**config.mk**
```make
export PLATFORM = ihp-sg13g2
export DESIGN_NAME = encoder_4x2_stream_flat
export DESIGN_NICKNAME = d
export VERILOG_FILES = /design/src/rtl/encoder_4x2_stream_if.sv /design/src/rtl/encoder_4x2_stream.sv /design/src/flat_wrapper.sv
export SDC_FILE = /design/constraint.sdc
export NUM_CORES = 1
export LEC_CHECK = 0
export BUFFER_PORTS_ARGS = -buffer_cell sg13g2_buf_1
export CAP_MARGIN = 10
export CORE_UTILIZATION = 45
export CTS_BUF_LIST = sg13g2_buf_4 sg13g2_buf_8
export CTS_CLUSTER_DIAMETER = 30
export DETAILED_ROUTE_END_ITERATION = 8
export PLACE_DENSITY = 0.68
export SLEW_MARGIN = 20
export SYNTH_ARGS = -nofsm -noshare
export SYNTH_HDL_FRONTEND = slang
export SYNTH_SLANG_ARGS = --single-unit
```
**constraint.sdc**
```tcl
create_clock -name clk -period 3.1 [get_ports clk]
set_clock_uncertainty 0.2 [all_clocks]
set_input_delay 0.62 -clock clk [delete_from_list [all_inputs] [get_ports clk]]
set_output_delay 0.62 -clock clk [all_outputs]
set_load 0.02 [all_outputs]
```
**src/rtl/encoder_4x2_stream_if.sv**
```systemverilog
// Streaming bundle for the 4-to-2 encoder: the sample side (in_*, d0..d3) and the
// encoded-result side (out_*, a0/a1, out_multi).
interface encoder_4x2_stream_if;
  logic in_valid;
  logic in_ready;
  logic d0;
  logic d1;
  logic d2;
  logic d3;
  logic out_valid;
  logic out_ready;
  logic a0;
  logic a1;
  logic out_multi;

  modport master (
    output in_valid, d0, d1, d2, d3, out_ready,
    input  in_ready, out_valid, a0, a1, out_multi
  );

  modport slave (
    input  in_valid, d0, d1, d2, d3, out_ready,
    output in_ready, out_valid, a0, a1, out_multi
  );
endinterface

```
**src/rtl/encoder_4x2_stream.sv**
```systemverilog
// Registered 4-to-2 priority encoder (d3 highest) feeding a small circular FIFO;
// all-zero samples are dropped and counted in a saturating error counter.
module encoder_4x2_stream #(
  parameter int DEPTH     = 2,
  parameter int ERR_CNT_W = 8
) (
  input  logic                 clk,
  input  logic                 rst_n,
  encoder_4x2_stream_if.slave  bus,
  output logic [ERR_CNT_W-1:0] err_cnt
);

  localparam int PTR_W = $clog2(DEPTH);
  localparam int CNT_W = PTR_W + 1;

  logic [3:0]           lines;
  logic [1:0]           index;
  logic [2:0]           pair_hit;
  logic                 multi;
  logic                 zero_in;
  logic                 full;
  logic                 empty;
  logic                 accept;
  logic                 push;
  logic                 pop;
  logic [2:0]           head;

  logic [2:0]           mem_reg [DEPTH];
  logic [PTR_W-1:0]     wr_ptr_reg, wr_ptr_next;
  logic [PTR_W-1:0]     rd_ptr_reg, rd_ptr_next;
  logic [CNT_W-1:0]     count_reg, count_next;
  logic [ERR_CNT_W-1:0] err_cnt_reg, err_cnt_next;

  assign lines   = {bus.d3, bus.d2, bus.d1, bus.d0};
  assign zero_in = ~|lines;

  // A line that shares the input with any higher active line means two or more are set.
  genvar gi;
  generate
    for (gi = 0; gi < 3; gi++) begin : g_pair
      assign pair_hit[gi] = lines[gi] & (|lines[3:gi+1]);
    end
  endgenerate
  assign multi = |pair_hit;

  always_comb begin
    index = 2'd0;
    if (lines[3])      index = 2'd3;
    else if (lines[2]) index = 2'd2;
    else if (lines[1]) index = 2'd1;
    else               index = 2'd0;
  end

  // Handshake flags come only from registered occupancy, never from in_valid/out_ready.
  assign full   = (count_reg == CNT_W'(DEPTH));
  assign empty  = (count_reg == '0);
  assign accept = bus.in_valid && !full;
  assign push   = accept && !zero_in;
  assign pop    = !empty && bus.out_ready;

  always_comb begin
    wr_ptr_next  = wr_ptr_reg;
    rd_ptr_next  = rd_ptr_reg;
    count_next   = count_reg;
    err_cnt_next = err_cnt_reg;
    if (push)
      wr_ptr_next = (wr_ptr_reg == PTR_W'(DEPTH - 1)) ? '0 : wr_ptr_reg + 1'b1;
    if (pop)
      rd_ptr_next = (rd_ptr_reg == PTR_W'(DEPTH - 1)) ? '0 : rd_ptr_reg + 1'b1;
    if (push && !pop)
      count_next = count_reg + 1'b1;
    else if (pop && !push)
      count_next = count_reg - 1'b1;
    if (accept && zero_in && (err_cnt_reg != '1))
      err_cnt_next = err_cnt_reg + 1'b1;
  end

  always_ff @(posedge clk) begin
    if (!rst_n) begin
      wr_ptr_reg  <= '0;
      rd_ptr_reg  <= '0;
      count_reg   <= '0;
      err_cnt_reg <= '0;
    end else begin
      wr_ptr_reg  <= wr_ptr_next;
      rd_ptr_reg  <= rd_ptr_next;
      count_reg   <= count_next;
      err_cnt_reg <= err_cnt_next;
    end
  end

  // Storage needs no reset: the head is masked whenever the FIFO is empty.
  always_ff @(posedge clk) begin
    if (rst_n && push)
      mem_reg[wr_ptr_reg] <= {multi, index};
  end

  assign head          = empty ? 3'b000 : mem_reg[rd_ptr_reg];
  assign bus.in_ready  = !full;
  assign bus.out_valid = !empty;
  assign bus.a0        = head[0];
  assign bus.a1        = head[1];
  assign bus.out_multi = head[2];
  assign err_cnt       = err_cnt_reg;

endmodule

```
**src/flat_wrapper.sv**
```systemverilog
// flat-port wrapper written by rule: the top's interface ports become plain ports
module encoder_4x2_stream_flat 
#(
  parameter int DEPTH     = 2,
  parameter int ERR_CNT_W = 8
)
  (clk, rst_n, err_cnt, bus_in_valid, bus_d0, bus_d1, bus_d2, bus_d3, bus_out_ready, bus_in_ready, bus_out_valid, bus_a0, bus_a1, bus_out_multi);
  encoder_4x2_stream_if bus_i ();
  input  logic clk;
  input  logic rst_n;
  output logic [ERR_CNT_W-1:0] err_cnt;
  input wire logic [$bits(bus_i.in_valid)-1:0] bus_in_valid;
  input wire logic [$bits(bus_i.d0)-1:0] bus_d0;
  input wire logic [$bits(bus_i.d1)-1:0] bus_d1;
  input wire logic [$bits(bus_i.d2)-1:0] bus_d2;
  input wire logic [$bits(bus_i.d3)-1:0] bus_d3;
  input wire logic [$bits(bus_i.out_ready)-1:0] bus_out_ready;
  output wire logic [$bits(bus_i.in_ready)-1:0] bus_in_ready;
  output wire logic [$bits(bus_i.out_valid)-1:0] bus_out_valid;
  output wire logic [$bits(bus_i.a0)-1:0] bus_a0;
  output wire logic [$bits(bus_i.a1)-1:0] bus_a1;
  output wire logic [$bits(bus_i.out_multi)-1:0] bus_out_multi;
  assign bus_i.in_valid = bus_in_valid;
  assign bus_i.d0 = bus_d0;
  assign bus_i.d1 = bus_d1;
  assign bus_i.d2 = bus_d2;
  assign bus_i.d3 = bus_d3;
  assign bus_i.out_ready = bus_out_ready;
  assign bus_in_ready = bus_i.in_ready;
  assign bus_out_valid = bus_i.out_valid;
  assign bus_a0 = bus_i.a0;
  assign bus_a1 = bus_i.a1;
  assign bus_out_multi = bus_i.out_multi;
  encoder_4x2_stream #(.DEPTH(DEPTH), .ERR_CNT_W(ERR_CNT_W)) u_core (.clk(clk), .rst_n(rst_n), .bus(bus_i), .err_cnt(err_cnt));
endmodule
```
==> results.toml, run 1 <==
[setup_path]
worstSetupPathType = "input port to register"
arrival_ns = 1.60
cp_max_fo = 7
cp.required_ns = 2.97
endpoint_kind = "register"
crit_path_start_kind = "input port"

[floorplanning]
tap_cells = 0
rows = 16
ios = 21
fp.dieW_um = 99.7
coreArea_um2 = 3890
initial_core_util_pct = 48.5
fp.dieH_um = 99.7
dieArea_um2 = 9950

[final_layout]
finalNetCount = 164
n_fill_cell = 223
fin_cells = 155
drive_gt1_share_pct = 7.10
final_cell_mix = "buf_1, dfrbpq_1, tiehi"
area_growth_pct = 19.2
diodes = 0
largest_reg_flops = 8
final_common_cell = "buf_1"

[synthesis]
ys_types = 26
netlist.top_cell.by_area = "dfrbpq_1"
netlist_top_cells_area = "dfrbpq_1, mux2_1, nor2_1, a21oi_1, inv_1"
yosysTopAreaCellShare_pct = 49.4
synth_seq_cells = 19
synth-main-ff-cell = "dfrbpq_1"
synth_area_um2 = 1890
ys_seq_area_share_pct = 49.4
ys_warn_count = 1
syn_inst = 110
synth.avg_cell_area_um2 = 17.1

[pwr]
p_clk_share_pct = 20.6
p_seq_share_pct = 69.0
internal_power_mw = 0.456
power.switching_mw = 0.0947
pwr-share-comb_pct = 10.4
ir_worst_vdd_v = 0.00160
powerDensity_nw_per_um2 = 245
p_total_mw = 0.551
leakage_nw = 110
p_sw_share_pct = 17.2

[timing]
tightestPinTransition_ns = 0.292
setup_tns_ns = 0
final-setup-viol-count = 0
drv_fanout = 0
slew_violations = 0
period_minus_slack_ns = 1.73
relSlewSlack_pct = 88.4
hold_viol_final = 0
worst_hold_slack_ns = 0.118
post-route-period-util_pct = 55.8
clock.fmax_mhz = 578
rsz0062_at_grt = "no"

[clocking]
cts_buffers = 5
ctsLongestPathBuffers = 2
clkSlewWorstSetupHoldPaths_ns = 0.04
clkSinkCount = 19
cts_resized = 0
postCtsSetupBuffers = 0
cts_root_buf = "buf_4"
cts_max_level = 2
cts_hold_buf = 0
insertion_delay_ns = 0.18
cts_tree = "built"

[placed_design]
numPortBuffers = 20
place_inst = 149
place.gp.congestion = 0.470
hpwl_um = 2530

[global_route]
overflow = 0
grt_pass1_vias = 907
grt_max_degree = 8
grt_pass1_wl_um = 5140
antenna_found_initial = 0
global_route.usage.total_pct = 4.91

[outcome]
outcome = "finished clean"

[route]
ant_nets = 0
drt_iter0_markers = 93
vias_per_cell = 5.41
drt-pass1-iter-count = 4
wl_per_cell_um = 20.2
route.vias.total = 838
drt_wl_total_um = 3140
drc = 0

[job]
drv_cap = 0

[hold_path]
hp-class = "register to register"
==> final cells by class <==
type | count | area [um2] | area share (%)
Clock buffer | 5 | 72.6 | 3.23
Sequential cell | 19 | 931 | 41.4
Clock inverter | 1 | 5.44 | 0.242
Inverter | 9 | 49.0 | 2.18
Tie cell | 19 | 138 | 6.14
Multi-Input combinational cell | 80 | 891 | 39.7
Timing Repair Buffer | 22 | 160 | 7.11
==> cells by family after synthesis <==
family                 count (synthesis)  share of synthesized area (%)
buffers and inverters                 10                           2.98
flip-flops                            19                           49.4
AO/OA/AOI/OAI                         14                           7.02
XOR/XNOR                               3                           2.31
AND/OR/NAND/NOR                       53                           28.3
multiplexers                          10                           9.62
other                                  1                          0.385
==> power by group through the flow <==
stage          clock, mW  combinational (mW)  sequential (mW)
3_5_place_dp           0              0.0577            0.384
5_1_grt            0.129              0.0656            0.382
3_3_place_gp           0              0.0560            0.383
6_report           0.113              0.0576            0.380
4_1_cts            0.118              0.0580            0.381
2_1_floorplan          0              0.0427            0.380
==> cells in the mapped netlist, drive strengths merged, types with 2 or more instances <==
cell	count
a21oi	8
and2	4
and3	2
and4	3
dfrbpq	19
inv	9
mux2	10
nand2	6
nand2b	5
nand3	5
nand4	2
nor2	12
nor3	5
nor4	2
o21ai	4
or2	2
or3	2
or4	2
xnor2	3
==> final timing paths <==
kind / depth (start not counted) / end / slack (ns) / from
hold / removal: 2 / u_core.err_cnt[7] / 0.12 / u_core.err_cnt[7]
hold reg to reg: 2 / u_core.err_cnt[7] / 0.12 / u_core.err_cnt[7]
setup reg to reg: 4 / u_core.mem_reg[0][2] / 1.71 / u_core.count_reg[0]
setup / recovery: 5 / u_core.err_cnt[1] / 1.37 / bus_d2
==> stage by stage <==
| stage | util, % | worst slack [ns] | area (um2) |
|---|---|---|---|
| after detailed placement | 55.7 | 1.20 | 2170 |
| after global placement | 55.7 | 1.21 | 2170 |
| after floorplan | - | 1.45 | 2020 |
| after CTS | 57.7 | 1.40 | 2250 |
| final | 57.7 | 1.37 | 2250 |
| after global routing | 57.7 | 1.32 | 2250 |
==> worst max-delay path, cell delays in order <==
cell and delay, ns:
buf_1 0.09, nor4_2 0.21, nand3_1 0.31, nor3_1 0.17, mux2_1 0.19
==> layer usage <==
| metal | vias up | GRT usage (%) | wire length (um) | share of wire (%) |
|---|---|---|---|---|
| Metal5 | - | 0 | 0 | 0 |
| Metal3 | 10 | 8.33 | 1370 | 44 |
| Metal4 | 0 | 0 | 63 | 2.0 |
| Metal2 | 358 | 11.7 | 1700 | 54 |
| Metal1 | 470 | - | - | - |
(Power assumes the default switching activity.)
==> inputs of run 2 (changes only) <==
clock period = 1.74 ns   (was 3.1 ns; I/O delays follow)
==> results.toml, run 2 (synthesis results as in run 1) <==
[job]
drv_cap = 0

[setup_path]
critPathTopFamily = "simple AND/OR/NAND/NOR gates"
critPathMaxStageDelay_ns = 0.28
arrival_ns = 1.33
endpoint_kind = "register"
worstSetupPathType = "input port to register"
cp_max_fo = 7
cp_num_buf_inv = 1
crit_path_start_kind = "input port"
crit_chain = "buf_1, nor4_2, nand3_1, nor3_1, mux2_1"
cp_slowest_cell = "nand3_1"
cp.required_ns = 1.61

[final_layout]
finalNetCount = 167
area_growth_pct = 20.3
final_cell_mix = "buf_1, dfrbpq_1, tiehi"
drive_gt1_share_pct = 6.96
diodes = 0
final_common_cell = "buf_1"
fin_util_pct = 58.3
largest_reg_flops = 8
fin_cells = 158
n_fill_cell = 223

[global_route]
overflow = 0
grt_pass1_wl_um = 5070
antenna_found_initial = 0
grt_pass1_vias = 880
grt_max_degree = 8
global_route.usage.total_pct = 4.87

[clocking]
clkSinkCount = 19
cts_hold_buf = 0
cts_max_level = 2
cts_tree = "built"
cts_buffers = 5
ctsLongestPathBuffers = 2
cts_root_buf = "buf_4"
insertion_delay_ns = 0.18
clkSlewWorstSetupHoldPaths_ns = 0.04
postCtsSetupBuffers = 0
cts_resized = 0

[route]
drt_iter0_markers = 68
drt-pass1-iter-count = 4
route.vias.total = 855
wl_per_cell_um = 20.3
ant_nets = 0
vias_per_cell = 5.41
drt_wl_total_um = 3210
drc = 0

[timing]
clock.fmax_mhz = 683
period_minus_slack_ns = 1.46
tightestPinTransition_ns = 0.259
setup_tns_ns = 0
post-route-period-util_pct = 84.2
relSlewSlack_pct = 89.7
hold_viol_final = 0
drv_fanout = 0
final-setup-viol-count = 0
worst_hold_slack_ns = 0.121
slew_violations = 0
rsz0062_at_grt = "no"

[outcome]
outcome = "finished clean"

[pwr]
leakage_nw = 108
ir_worst_vdd_v = 0.00258
powerDensity_nw_per_um2 = 432

[placed_design]
place_inst = 152
numPortBuffers = 20
hpwl_um = 2580
place.gp.congestion = 0.470

[floorplanning]
tap_cells = 0
coreArea_um2 = 3890
fp.dieH_um = 99.7
fp.dieW_um = 99.7
initial_core_util_pct = 48.5
ios = 21
rows = 16
dieArea_um2 = 9950

[hold_path]
hp-class = "register to register"
run 2: worst paths after layout:
check	from	end	slack [ns]	depth (start not counted)
setup / recovery	bus_d3	u_core.err_cnt[1]	0.28	5
hold / removal	u_core.mem_reg[0][1]	u_core.mem_reg[0][1]	0.12	1
setup reg to reg	u_core.count_reg[0]	u_core.err_cnt[1]	0.44	4
hold reg to reg	u_core.mem_reg[0][1]	u_core.mem_reg[0][1]	0.12	1
run 2: metrics by stage:
step                worst slack (ns)  instance area (um2)  power [mW]
finish                         0.275                 2270       0.981
global route                   0.199                 2270        1.02
CTS                            0.302                 2270       0.987
detailed placement             0.109                 2190       0.788
global placement               0.149                 2190       0.782
floorplan                      0.367                 2020       0.753
run 2: metal layers:
layer | track usage, % | routed length, um | up-vias
Metal5 | 0 | 0 | -
Metal3 | 7.34 | 1300 | 14
Metal1 | - | - | 475
Metal2 | 12.8 | 1830 | 366
Metal4 | 0 | 77 | 0
run 2: area by class of cell:
type                       count  area [um2]  share of cell area [%]
sequential                    19         931                    41.0
tie                           19         138                    6.08
timing repair buffer          25         181                    8.00
clock buffer                   5        72.6                    3.20
multi-input combinational     80         891                    39.3
clock inverter                 1        5.44                   0.240
inverter                       9        49.0                    2.16
run 2: report_power, final:
part	switching (mW)	internal (mW)	total, mW
sequential	0.0202	0.656	0.677
combinational	0.0542	0.0506	0.105
clock	0.0923	0.107	0.199
==> inputs of run 3 (changes only) <==
clock period = 1.49 ns   (was 1.74 ns; I/O delays follow)
==> results.toml, run 3 (synthesis results as in run 1) <==
[pwr]
powerDensity_nw_per_um2 = 502
p_total_mw = 1.15
leakage_nw = 107
ir_worst_vdd_v = 0.00297

[clocking]
clkSinkCount = 19
cts_resized = 0
clkSlewWorstSetupHoldPaths_ns = 0.04
ctsLongestPathBuffers = 2
cts_max_level = 2
insertion_delay_ns = 0.19
cts_root_buf = "buf_4"
cts_hold_buf = 0
postCtsSetupBuffers = 0
cts_buffers = 5
cts_tree = "built"

[timing]
worst_hold_slack_ns = 0.122
hold_viol_final = 0
worst_slack_ns = 0.190
rsz0062_at_grt = "no"
setup_tns_ns = 0
clock.fmax_mhz = 769
slew_violations = 0
final-setup-viol-count = 0
period_minus_slack_ns = 1.30
drv_fanout = 0
relSlewSlack_pct = 89.8
tightestPinTransition_ns = 0.255
post-route-period-util_pct = 87.3

[final_layout]
stdcell_area_um2 = 2290
largest_reg_flops = 8
final_cell_mix = "buf_1, dfrbpq_1, tiehi"
area_growth_pct = 21.7
drive_gt1_share_pct = 8.07
diodes = 0
fin_cells = 161
fin_util_pct = 59.0
finalNetCount = 170
final_common_cell = "buf_1"

[placed_design]
place_ws_ns = 0.0212
place.gp.congestion = 0.470
numPortBuffers = 20
place_inst = 155
hpwl_um = 2540
post_dp_cell_area_um2 = 2220

[setup_path]
crit_path_start_kind = "register"
cp_slowest_cell = "dfrbpq_1"
cp.required_ns = 0.99
endpoint_kind = "primary output"
cp_max_fo = 5
cp_num_buf_inv = 1
crit_chain = "nor2_1, a21oi_1, buf_1"
arrival_ns = 0.80
critPathMaxStageDelay_ns = 0.21
critPathTopFamily = "flip-flops"
worstSetupPathType = "register to primary output"

[global_route]
grt_pass1_vias = 915
antenna_found_initial = 0
overflow = 0
grt_max_degree = 9
global_route.usage.total_pct = 4.92
grt_pass1_wl_um = 5270

[route]
route.vias.total = 893
vias_per_cell = 5.55
wl_per_cell_um = 19.5
drc = 0
drt-pass1-iter-count = 4
drt_iter0_markers = 60
ant_nets = 0
drt_wl_total_um = 3150

[floorplanning]
ios = 21
fp.dieW_um = 99.7
dieArea_um2 = 9950
tap_cells = 0
coreArea_um2 = 3890
fp.dieH_um = 99.7
rows = 16
initial_core_util_pct = 48.5

[outcome]
outcome = "finished clean"

[job]
drv_cap = 0

[hold_path]
hp-class = "register to register"
-- run 3: cell types whose count changed in the layout (fill, tap and decap cells not counted) --
cell	change
buf_2	+2
buf_1	+1
-- run 3: cell type report --
type / count / area (um2)
Timing Repair Buffer: 28 / 207
Multi-Input combinational cell: 80 / 891
Clock buffer: 5 / 72.6
Sequential cell: 19 / 931
Inverter: 9 / 49.0
Clock inverter: 1 / 5.44
Tie cell: 19 / 138
Fill cell: 215 / 1600
-- run 3: final timing paths --
check	startpoint	endpoint	slack (ns)	cells past startpoint
worst min register to register	u_core.mem_reg[1][1]	u_core.mem_reg[1][1]	0.12	1
worst max register to register	u_core.count_reg[0]	u_core.mem_reg[0][2]	0.21	5
worst min-delay path	u_core.mem_reg[1][1]	u_core.mem_reg[1][1]	0.12	1
worst max-delay path	u_core.count_reg[1]	bus_a1	0.19	3
-- run 3: worst register-to-register path, delay by kind of cell, from the launching register on --
kind	cells	stage delay, ns
buf+inv	1	0.14
flops	1	0.22
simple gates	3	0.43
mux	1	0.17
-- run 3: power by group --
part	internal, mW	switching, mW
Sequential	0.766	0.0236
Combinational	0.0603	0.0621
Clock	0.125	0.114
-- run 3: layer usage --
metal	GRT usage [%]	vias up	wire, um
Metal5	0	-	20
Metal4	0.150	4	104
Metal3	7.42	36	1330
Metal2	12.8	372	1700
Metal1	-	481	-
